File: src/rtl/connect_four_pkg.sv
`default_nettype none
// ----------------------------------------------------------------------------
// connect_four_pkg: shared direction codes, player encodings, board defaults.
// Rev 1.0
// ----------------------------------------------------------------------------
package connect_four_pkg;

    localparam int DEFAULT_COLS = 7;
    localparam int DEFAULT_ROWS = 6;

    typedef enum logic [3:0] {
        DOWN             = 4'd1,
        ROW_1            = 4'd2,
        ROW_2            = 4'd3,
        ROW_3            = 4'd4,
        ROW_4            = 4'd5,
        DIAG_RIGHT_UP_1  = 4'd6,
        DIAG_RIGHT_UP_2  = 4'd7,
        DIAG_RIGHT_UP_3  = 4'd8,
        DIAG_RIGHT_UP_4  = 4'd9,
        DIAG_LEFT_DOWN_1 = 4'd10,
        DIAG_LEFT_DOWN_2 = 4'd11,
        DIAG_LEFT_DOWN_3 = 4'd12,
        DIAG_LEFT_DOWN_4 = 4'd13
    } direction_t;

    typedef enum logic [1:0] {
        NONE = 2'b00,
        P1   = 2'b01,
        P2   = 2'b10
    } player_t;

    typedef enum logic [1:0] {
        IDLE   = 2'd0,
        SELECT = 2'd1,
        WAIT   = 2'd2,
        DONE   = 2'd3
    } scan_state_t;

    // Window w (0..3) spans w-3..w relative to the anchor; the anchor itself is skipped.
    function automatic logic signed [3:0] window_offset(input logic [1:0] window,
                                                        input logic [1:0] idx);
        logic signed [3:0] v;
        v = $signed({2'b00, window}) + $signed({2'b00, idx}) - 4'sd3;
        if (!v[3]) v = v + 4'sd1;
        return v;
    endfunction

endpackage
`default_nettype wire

File: src/rtl/direction_in_bounds.sv
`default_nettype none
// ----------------------------------------------------------------------------
// direction_in_bounds: checks that all three cells of a direction lie on the board.
// Rev 1.0
// ----------------------------------------------------------------------------
module direction_in_bounds
    import connect_four_pkg::*;
#(
    parameter int COLS = DEFAULT_COLS,
    parameter int ROWS = DEFAULT_ROWS
) (
    input  logic [2:0] row,
    input  logic [2:0] col,
    input  logic [3:0] direction,
    output logic       in_bounds
);

    localparam logic [2:0] MAX_ROW = 3'(ROWS - 1);
    localparam logic [2:0] MAX_COL = 3'(COLS - 1);

    logic [1:0]        window;
    logic              use_row;
    logic              use_col;
    logic              neg_col;
    logic              legal;
    logic signed [3:0] off;
    logic signed [3:0] r_pos;
    logic signed [3:0] c_pos;

    always_comb begin
        // Codes 2..13 map onto windows 0..3 by adding 2 modulo 4.
        window  = direction[1:0] + 2'd2;
        use_row = 1'b0;
        use_col = 1'b0;
        neg_col = 1'b0;
        legal   = 1'b1;
        if (direction == DOWN) begin
            use_row = 1'b1;
            window  = 2'd0;
        end else if (direction >= ROW_1 && direction <= ROW_4) begin
            use_col = 1'b1;
        end else if (direction >= DIAG_RIGHT_UP_1 && direction <= DIAG_RIGHT_UP_4) begin
            use_row = 1'b1;
            use_col = 1'b1;
        end else if (direction >= DIAG_LEFT_DOWN_1 && direction <= DIAG_LEFT_DOWN_4) begin
            use_row = 1'b1;
            use_col = 1'b1;
            neg_col = 1'b1;
        end else begin
            legal = 1'b0;
        end

        in_bounds = legal;
        off   = '0;
        r_pos = '0;
        c_pos = '0;
        for (int k = 0; k < 3; k++) begin
            off   = window_offset(window, 2'(k));
            r_pos = $signed({1'b0, row}) + (use_row ? off : 4'sd0);
            c_pos = $signed({1'b0, col}) + (use_col ? (neg_col ? -off : off) : 4'sd0);
            if (r_pos[3] || (r_pos[2:0] > MAX_ROW) || c_pos[3] || (c_pos[2:0] > MAX_COL))
                in_bounds = 1'b0;
        end
    end

endmodule
`default_nettype wire

File: src/rtl/win_scanner.sv
`default_nettype none
// ----------------------------------------------------------------------------
// win_scanner: sequences the 13 line directions through an external checker.
// WIN_SCANNER_EARLY_EXIT_EN stops at the first winning line. Rev 1.0
// ----------------------------------------------------------------------------
module win_scanner
    import connect_four_pkg::*;
#(
    parameter int COLS = DEFAULT_COLS,
    parameter int ROWS = DEFAULT_ROWS
) (
    input  logic       clk,
    input  logic       rst_n,
    input  logic       check_start,
    input  logic [2:0] row,
    input  logic [2:0] col,
    output logic       busy,
    output logic       done,
    output logic [1:0] winner,
    output logic       chk_start,
    output logic [2:0] chk_row,
    output logic [2:0] chk_col,
    output logic [3:0] chk_direction,
    input  logic       chk_finished,
    input  logic [1:0] chk_winner
);

    scan_state_t state;
    scan_state_t state_next;
    logic        in_bounds;
    logic        last_dir;

    direction_in_bounds #(
        .COLS(COLS),
        .ROWS(ROWS)
    ) u_bounds (
        .row      (chk_row),
        .col      (chk_col),
        .direction(chk_direction),
        .in_bounds(in_bounds)
    );

    assign last_dir = (chk_direction == DIAG_LEFT_DOWN_4);

    always_ff @(posedge clk or negedge rst_n) begin
        if (!rst_n) state <= IDLE;
        else        state <= state_next;
    end

    always_comb begin
        state_next = state;
        case (state)
            IDLE:    if (check_start) state_next = SELECT;
            SELECT: begin
                if (in_bounds)     state_next = WAIT;
                else if (last_dir) state_next = DONE;
            end
            WAIT: begin
                if (chk_finished) begin
                    if (last_dir) state_next = DONE;
`ifdef WIN_SCANNER_EARLY_EXIT_EN
                    else if (chk_winner != NONE) state_next = DONE;
`endif
                    else state_next = SELECT;
                end
            end
            DONE:    state_next = IDLE;
            default: state_next = IDLE;
        endcase
    end

    always_comb begin
        busy      = (state == SELECT) || (state == WAIT);
        done      = (state == DONE);
        chk_start = (state == SELECT) && in_bounds;
    end

    // Anchor, direction and result registers; they hold across the checker handshake.
    always_ff @(posedge clk or negedge rst_n) begin
        if (!rst_n) begin
            chk_row       <= '0;
            chk_col       <= '0;
            chk_direction <= '0;
            winner        <= NONE;
        end else begin
            case (state)
                IDLE: begin
                    if (check_start) begin
                        chk_row       <= row;
                        chk_col       <= col;
                        chk_direction <= DOWN;
                        winner        <= NONE;
                    end
                end
                SELECT: begin
                    if (!in_bounds && !last_dir) chk_direction <= chk_direction + 4'd1;
                end
                WAIT: begin
                    if (chk_finished) begin
                        if (chk_winner != NONE && winner == NONE) winner <= chk_winner;
                        if (!last_dir) chk_direction <= chk_direction + 4'd1;
                    end
                end
                default: ;
            endcase
        end
    end

endmodule
`default_nettype wire

File: config.mk
export PLATFORM = ihp-sg13g2
export DESIGN_NAME = win_scanner
export DESIGN_NICKNAME = d
export VERILOG_FILES = /design/src/rtl/connect_four_pkg.sv /design/src/rtl/direction_in_bounds.sv /design/src/rtl/win_scanner.sv
export SDC_FILE = /design/constraint.sdc
export NUM_CORES = 1
export LEC_CHECK = 0
export ABC_AREA = 1
export BUFFER_PORTS_ARGS = -buffer_cell sg13g2_buf_2
export CAP_MARGIN = 10
export CORE_ASPECT_RATIO = 1.1
export CORE_MARGIN = 35
export CORE_UTILIZATION = 45
export CTS_CLUSTER_DIAMETER = 60
export CTS_CLUSTER_SIZE = 6
export DETAILED_ROUTE_END_ITERATION = 7
export PLACE_DENSITY = 0.66
export SLEW_MARGIN = 10
export SYNTH_ARGS = -nofsm -noshare
export SYNTH_HDL_FRONTEND = slang
export SYNTH_SLANG_ARGS = --single-unit
File: constraint.sdc
create_clock -name clk -period 2.3 [get_ports clk]
set_input_delay 0.115 -clock clk [delete_from_list [all_inputs] [get_ports clk]]
set_output_delay 0.115 -clock clk [all_outputs]
set_load 0.02 [all_outputs]
==> results of run 1 <==
## worst paths after layout
path	slack, ns	end
worst max register to register	0.51	chk_direction[3]
worst max-delay path	0.41	chk_start
min in group asynchronous	0.18	chk_row[2]
worst min register to register	0.32	chk_direction[2]
max in group asynchronous	1.82	state[0]
worst min-delay path	0.11	winner[0]
## layer usage
layer	GRT usage (%)	up-vias
Metal5	0	-
Metal1	-	659
Metal2	8.45	531
Metal3	5.05	37
Metal4	0	0
## cells in the final DEF (no fill, tap or decap), drive strengths merged
master | Yosys | layout
and3 | 1 | 1
buf | 2 | 36
dfrbpq | 14 | 14
nand2b | 2 | 2
and2 | 2 | 2
xnor2 | 1 | 1
nor3 | 3 | 3
o21ai | 6 | 6
a21o | 1 | 1
nor2 | 26 | 26
nand3 | 18 | 18
nand2 | 61 | 61
mux2 | 2 | 2
xor2 | 1 | 1
nand4 | 2 | 2
inv | 21 | 21
nor2b | 8 | 8
a21oi | 12 | 12
## metrics by stage
stage / power (uW) / hold slack [ns] / util [%]
CTS: 1500 / 0.0996 / 53.9
finish: 1490 / 0.106 / 53.9
global placement: 1410 / 0.293 / 53.2
detailed placement: 1430 / 0.294 / 53.2
global route: 1620 / 0.0916 / 53.9
floorplan: 1210 / 0.212 / -
## worst register-to-register path, stage by stage, from the launching register on
cell and delay (ns):
dfrbpq_1 0.26, buf_1 0.24, nor2_2 0.12, inv_2 0.08, nand3_1 0.16, nand2_1 0.06
nand2_1 0.08, nand3_1 0.07, nand2_1 0.06, nand2_1 0.05, nand2_1 0.08, nor2_2 0.07
nand2_2 0.08, nand2_2 0.04, nand2_2 0.08, nand2_2 0.07, nand2_1 0.05, nand2_1 0.04
## area by class of cell
cell class                 instances  area, sq um
sequential                        14          686
timing repair buffer              33          287
fill                             278         2060
multi-input combinational        146         1270
inverter                          21          136
clock buffer                       3         27.2
## power by group
group | internal, uW | switching [uW] | total, uW
registers | 469 | 70.3 | 540
clock network | 26.3 | 48.3 | 74.7
logic | 332 | 542 | 873
total | 827 | 660 | 1490
## sequential cells by signal, summed over array words and instances (netlist names)
name           count
winner             2
chk_row            3
chk_col            3
state              2
chk_direction      4
## logic make-up after synthesis
family	synth area share [%]
XOR/XNOR	1.34
flip-flops	31.7
AO/OA/AOI/OAI	8.38
multiplexers	1.68
AND/OR/NAND/NOR	47.4
buffers and inverters	9.47
==> impl_metrics.ini, run 1 <==
[layout]
fin_cells = 217
drive_above_1_share_pct = 23.5
antenna_cells = 0
area_delta_synth_final_pct = 11.3
finalInstanceArea_sq_um = 2410
nets = 231

[grt]
grt_use_total_pct = 3.29
grt_pass1_vias = 1221
antenna_found_initial = 0
grt_pass1_wl_mm = 7.19
gr-total-overflow = 0
grt_max_degree = 9

[timing]
setup-tns-final_ns = 0
hold_viol = 0
slew_headroom_pct = 90.2
maxSlewViolCount = 0
fin_ws_ns = 0.406
drv_fanout = 0
rsz0062_at_grt = false
fmaxAchievable_ghz = 0.528
fin_crit_ns = 1.89
setup_viol = 0
fin_crit_sh_pct = 82.3
worst_slew_pin_slew_ns = 0.245
fin_skew_ns = 0.00542

[floorplan]
start_util_pct = 48.4
die_y_um = 143
io_pins = 27
die_area_sq_um = 19400
core_sq_um = 4470
dieWidth_um = 136
rows = 18
tap_cells = 0

[route]
wl_metal2_mm = 2.45
ant_nets = 0
wl_mm = 4.62
routed-wl-metal3_mm = 1.95
vias = 1227
dr.max_layer_used = Metal4
wl_per_cell_um = 21.3
dr.pass1.iters = 4
drt_drc_violations_left = 0
wl_metal4_um = 213
viasPerCell = 5.65
drt_iter0_markers = 32

[min_path]
holdPathStages = 3
min_from = chk_winner[0]
hp-class = in2reg

[yosys]
ys_types = 25
synth.top_cells.by_count = nand2_1 (49), nor2_1 (21), nand3_1 (18), inv_1 (17), dfrbpq_1 (14)
synth.cell_area_sq_um = 2160
yosys-top-cells-area = dfrbpq_1 (32%), nand2_1 (16%), nand3_1 (7.5%), nor2_1 (7.0%), nand2_2 (6.0%)
synth.largest_area_cell = dfrbpq_1
yosysMostFrequentCell = nand2_1
yosysWarnings = 1
ys_seq_elements = 14
synth_flop_cell = dfrbpq_1
seq_area_frac_synth_pct = 31.7
synthCells = 183
syn_avg_cell_area_sq_um = 11.8
syn_nets = 195
synth_top_area_share_pct = 31.7

[clock_tree]
cts_tree = built
cts_max_path_buffers = 2
clk_pin_slew_worst_paths_ns = 0.08
numCtsBuffers = 3
cts_resized = 0
cts_sinks = 14
clk_latency_ns = 0.18
cts_root_buf = buf_2
holdBufCountCts = 0
post_cts.repair.setup_buffers = 0
h-tree-depth = 1

[setup_path]
cp-startpoint = chk_direction[1]
worst_ep_required_time_ns = 2.18
cp_slowest_stage_delay_ns = 0.26
worst-r2r-cell-count = 17
crit_chain = buf_1, nor2_2, inv_2, nand3_1, nand2_1, nand2_1, nand3_1, nand2_1, nand2_1, nand2_1, nor2_2, nand2_2, nor2_1, buf_2
crit_path_frequent_cell = nand2_1
start_kind = register
path_class = reg2out
crit_family = simple AND/OR/NAND/NOR gates
cp.buffers_inverters = 3
slowest_stage = dfrbpq_1
r2r-start = chk_direction[1]
crit_arrival_ns = 1.78
path_depth = 14
crit_path_max_fanout = 6
cp-end-kind = output port

[status]
status = finished clean

[power_and_ir_drop]
vdd_drop_max_v = 0.00726
p_leak_uw = 0.138
powerDensity_nw_per_um2 = 618

[placement]
port_buffers = 26
place_hpwl_mm = 3.96
dpl_worst_slack_ns = 0.539
dpl.cell_count = 214
gp_congestion = 0.494
place_area_sq_um = 2380

[job]
drv_cap = 0
No activity file was read; power rests on OpenSTA's default activity.
==> inputs of run 2 (changes only) <==
Settings changed: PLACE_DENSITY 0.66 to 0.69.
Clock period 2.3 ns to 1.74 ns, I/O delays scaled along.
==> impl_metrics.ini, run 2 (synthesis results as in run 1) <==
[status]
status = finished clean

[floorplan]
die_area_sq_um = 19400
dieWidth_um = 136
io_pins = 27
tap_cells = 0
die_y_um = 143
rows = 18
start_util_pct = 48.4
core_sq_um = 4470

[power_and_ir_drop]
p_comb_share_pct = 59.9
power_frac_seq_pct = 35.0
p_clk_share_pct = 5.1
vdd_drop_max_v = 0.00680
powerDensity_nw_per_um2 = 824
p_leak_uw = 0.132
switching_share_pct = 44.8
p_int_uw = 1130
p_switching_uw = 917

[route]
wl_metal4_um = 189
viasPerCell = 5.65
wl_mm = 5.07
ant_nets = 0
routed-wl-metal3_mm = 2.00
wl_per_cell_um = 22.6
drt_drc_violations_left = 0
drt_iter0_markers = 80
vias = 1266
dr.pass1.iters = 4
wl_metal2_mm = 2.88

[timing]
fin_skew_ns = 0.0103
fin_ws_ns = 0.116
fin_crit_sh_pct = 93.3
fmaxAchievable_ghz = 0.616
hold_viol = 0
setup_viol = 0
fin_crit_ns = 1.62
drv_fanout = 0
setup-tns-final_ns = 0
maxSlewViolCount = 0
worst_slew_pin_slew_ns = 0.261
slew_headroom_pct = 89.6

[placement]
place_hpwl_mm = 4.23
dpl_worst_slack_ns = 0.0795
gp_congestion = 0.493
port_buffers = 26

[setup_path]
crit_family = simple AND/OR/NAND/NOR gates
cp.buffers_inverters = 3
cp_slowest_stage_delay_ns = 0.24
cp-end-kind = output port
path_class = reg2out
start_kind = register
slowest_stage = dfrbpq_2
crit_path_frequent_cell = nand2_2
worst_ep_required_time_ns = 1.65
crit_path_max_fanout = 7
crit_chain = buf_1, nand2_2, nand2_1, nand2_2, buf_1, a21o_1, o21ai_1, nand2_1, nor2_2, nand2_2, nor2_1, buf_2
crit_arrival_ns = 1.54

[grt]
antenna_found_initial = 0
grt_max_degree = 9
grt_pass1_vias = 1213
grt_pass1_wl_mm = 7.62
grt_use_total_pct = 3.51
gr-total-overflow = 0

[clock_tree]
clk_pin_slew_worst_paths_ns = 0.09
holdBufCountCts = 0
cts_tree = built
cts_root_buf = buf_2
cts_sinks = 14
numCtsBuffers = 3
h-tree-depth = 1
cts_max_path_buffers = 2
clk_latency_ns = 0.18

[layout]
post-route-util_pct = 55.6
nets = 238
drive_above_1_share_pct = 25.4
final_cell_mix = nand2_1 (49), buf_2 (29), nor2_1 (21), nand3_1 (18), inv_1 (16)
multi_input_area_sq_um = 1270
final-seq-area_sq_um = 693
largest_register = chk_direction
area_delta_synth_final_pct = 14.8
antenna_cells = 0
largestRegisters = chk_direction x4, chk_col x3, chk_row x3
nFillCells = 287
final_common_cell = nand2_1
largest_register_ffs = 4

[min_path]
hp-class = in2reg

[job]
drv_cap = 0
[run 2: layout make-up]
class | count | area share [%]
multi-input cells | 146 | 51.2
repair buffers | 40 | 14.2
clock buffers | 3 | 1.09
flip-flops and latches | 14 | 27.9
inverters | 21 | 5.55
[run 2: path summary, 6_finish.rpt]
check | from | to | slack [ns] | depth (start not counted)
max | chk_direction[2] | chk_start | 0.12 | 12
min | row[2] | chk_row[2] | 0.07 | 3
max reg2reg | chk_direction[2] | chk_direction[1] | 0.16 | 15
min reg2reg | winner[0] | winner[0] | 0.33 | 2
max in group asynchronous | rst_n | winner[1] | 1.27 | 2
min in group asynchronous | rst_n | chk_row[2] | 0.13 | 1
[run 2: worst register-to-register path, stage by stage, from the launching register on]
cell and delay, ns:
dfrbpq_2 0.24, buf_1 0.11, nand2_2 0.06, nand2_1 0.05
nand2_2 0.11, buf_1 0.13, a21o_1 0.12, o21ai_1 0.11
nand2_1 0.10, nor2_2 0.07, nand2_2 0.08, nand2_2 0.04
nand2_2 0.08, nand2_2 0.07, nand2_1 0.05, nand2_1 0.05
[run 2: per-layer routing]
metal | track usage [%] | up-vias | share of wire [%]
Metal4 | 0 | 0 | 3.7
Metal5 | 0 | - | 0
Metal1 | - | 671 | -
Metal3 | 5.20 | 41 | 39
Metal2 | 9.28 | 554 | 57
[run 2: power groups by stage]
stage	sequential [uW]	combinational, uW	clock (uW)
floorplan	769	829	0
global placement	732	1130	0
detailed placement	736	1170	0
CTS	725	1170	105
global route	729	1360	119
finish	716	1230	105
[run 2: through the flow]
stage | hold slack (ns) | instance area, sq um | cells | total power (uW)
2_1_floorplan | 0.184 | 2160 | 183 | 1600
6_report | 0.0699 | 2490 | 224 | 2050
3_3_place_gp | 0.264 | 2380 | 214 | 1870
5_1_grt | 0.0593 | 2490 | 224 | 2210
4_1_cts | 0.0743 | 2410 | 217 | 2000
3_5_place_dp | 0.267 | 2380 | 214 | 1900
[run 2: what timing repair did]
item                       in CTS  in global routing
hold endpoints to repair        0                  0
setup endpoints to repair       0                  5
setup buffers                   0                  7
gates resized for setup         0                  7
==> inputs of run 3 (changes only) <==
Settings changed: ABC_CLOCK_PERIOD_IN_PS set to 1740, CELL_PAD_IN_SITES_DETAIL_PLACEMENT set to 0, CELL_PAD_IN_SITES_GLOBAL_PLACEMENT set to 1, CORE_UTILIZATION 45 to 38, CTS_BUF_LIST set to sg13g2_buf_2, PLACE_DENSITY 0.69 to 0.77.
==> impl_metrics.ini, run 3 (synthesis results as in run 1) <==
[grt]
grt_pass1_vias = 1185
grt_use_total_pct = 3.01
antenna_found_initial = 0
gr-total-overflow = 0
grt_max_degree = 9
grt_pass1_wl_mm = 7.19

[floorplan]
io_pins = 27
die_y_um = 149
die_area_sq_um = 21200
start_util_pct = 40.0
rows = 20
tap_cells = 0
core_sq_um = 5410
dieWidth_um = 142

[timing]
worst_slew_pin_slew_ns = 0.241
fmaxAchievable_ghz = 0.628
setup_viol = 0
setup-tns-final_ns = 0
hold_viol = 0
fin_crit_sh_pct = 91.5
fin_skew_ns = 0.00826
drv_fanout = 0
fin_crit_ns = 1.59
maxSlewViolCount = 0
slew_headroom_pct = 90.4

[layout]
finalInstanceArea_sq_um = 2510
largestRegisters = chk_direction x4, chk_col x3, chk_row x3
antenna_cells = 0
final_common_cell = nand2_1
largest_register = chk_direction
area_delta_synth_final_pct = 16.0
nFillCells = 364
drive_above_1_share_pct = 25.6
nets = 241
final_cell_mix = nand2_1 (48), buf_2 (30), nor2_1 (21), nand3_1 (18), inv_1 (17)
largest_register_ffs = 4

[setup_path]
r2r_slack_ns = 0.21
r2r-start = chk_direction[1]
worst_ep_required_time_ns = 1.65
crit_path_max_fanout = 8
worst-r2r-cell-count = 17
timing.rr.end = chk_direction[1]
crit_arrival_ns = 1.51
cp-end-kind = output port
start_kind = register
path_class = reg2out

[route]
wl_per_cell_um = 21.3
vias = 1246
drt_drc_violations_left = 0
dr.pass1.iters = 4
wl_mm = 4.84
viasPerCell = 5.49
ant_nets = 0
drt_iter0_markers = 78

[clock_tree]
cts_sinks = 14
cts_tree = built
holdBufCountCts = 0
clk_latency_ns = 0.17
numCtsBuffers = 3
cts_max_path_buffers = 2
clk_pin_slew_worst_paths_ns = 0.08
cts_root_buf = buf_2
h-tree-depth = 1

[job]
drv_cap = 0

[min_path]
hp-class = in2reg
min_from = col[1]
holdPathStages = 3
hold_end = chk_col[1]

[power_and_ir_drop]
vdd_drop_max_v = 0.00594
powerDensity_nw_per_um2 = 808
p_leak_uw = 0.187
total_power_uw = 2030

[status]
status = finished clean

[placement]
place_hpwl_mm = 4.06
gp_congestion = 0.518
place_area_sq_um = 2380
port_buffers = 26
## run 3: timing repair
| item | in CTS | in global routing |
|---|---|---|
| setup buffers | 0 | 10 |
| setup endpoints to repair | 0 | 5 |
| resized for setup | 0 | 8 |
## run 3: routing by layer
| metal | vias up | track usage (%) | part of all wire, % | wire length (um) |
|---|---|---|---|---|
| Metal5 | - | 0 | 0 | 0 |
| Metal4 | 0 | 0 | 3.2 | 156 |
| Metal3 | 29 | 4.77 | 43 | 2090 |
| Metal2 | 538 | 7.54 | 54 | 2590 |
| Metal1 | 679 | - | - | - |
## run 3: cell type report
| cell class | count | area (sq um) | area share (%) |
|---|---|---|---|
| clock buffers | 3 | 27.2 | 1.08 |
| inverters | 21 | 136 | 5.42 |
| multi-input cells | 146 | 1280 | 50.9 |
| flip-flops and latches | 14 | 693 | 27.6 |
| repair buffers | 43 | 377 | 15.0 |
## run 3: how the worst max path moves through the flow
stage	startpoint	endpoint	slack, ns	cells past startpoint
3_5_place_dp	chk_direction[1]	chk_direction[0]	0.14	16
4_1_cts	chk_direction[1]	chk_start	0.02	13
5_1_grt	chk_direction[3]	chk_start	-0.01	15
6_report	chk_direction[1]	chk_start	0.15	14
3_3_place_gp	chk_direction[1]	chk_direction[2]	0.16	16
2_1_floorplan	chk_direction[1]	chk_direction[2]	0.34	16
## run 3: critical path: stages, from the launching register on
cell,delay (ns)
dfrbpq_2,0.23
buf_8,0.10
inv_8,0.02
nand2_2,0.06
nand2_2,0.04
nand2_2,0.10
a21oi_1,0.10
nor2b_1,0.11
nor2_1,0.04
nor2_1,0.05
nand3_1,0.12
nor2_2,0.08
nand2_2,0.09
nor2_1,0.07
buf_2,0.12
## run 3: power breakdown
part	internal (uW)	switching (uW)	total, uW
combinational	471	740	1210
sequential	627	96.3	724
clock	34.7	59.8	94.6
total	1130	896	2030
## run 3: per-stage QoR
| step | hold slack [ns] | setup WS [ns] | utilization [%] | std cells |
|---|---|---|---|---|
| floorplan | 0.184 | 0.339 | - | 183 |
| global placement | 0.263 | 0.160 | 44.1 | 214 |
| detailed placement | 0.271 | 0.138 | 44.1 | 214 |
| CTS | 0.0789 | 0.0174 | 44.6 | 217 |
| global route | 0.0743 | -0.0137 | 46.4 | 227 |
| finish | 0.0889 | 0.148 | 46.4 | 227 |
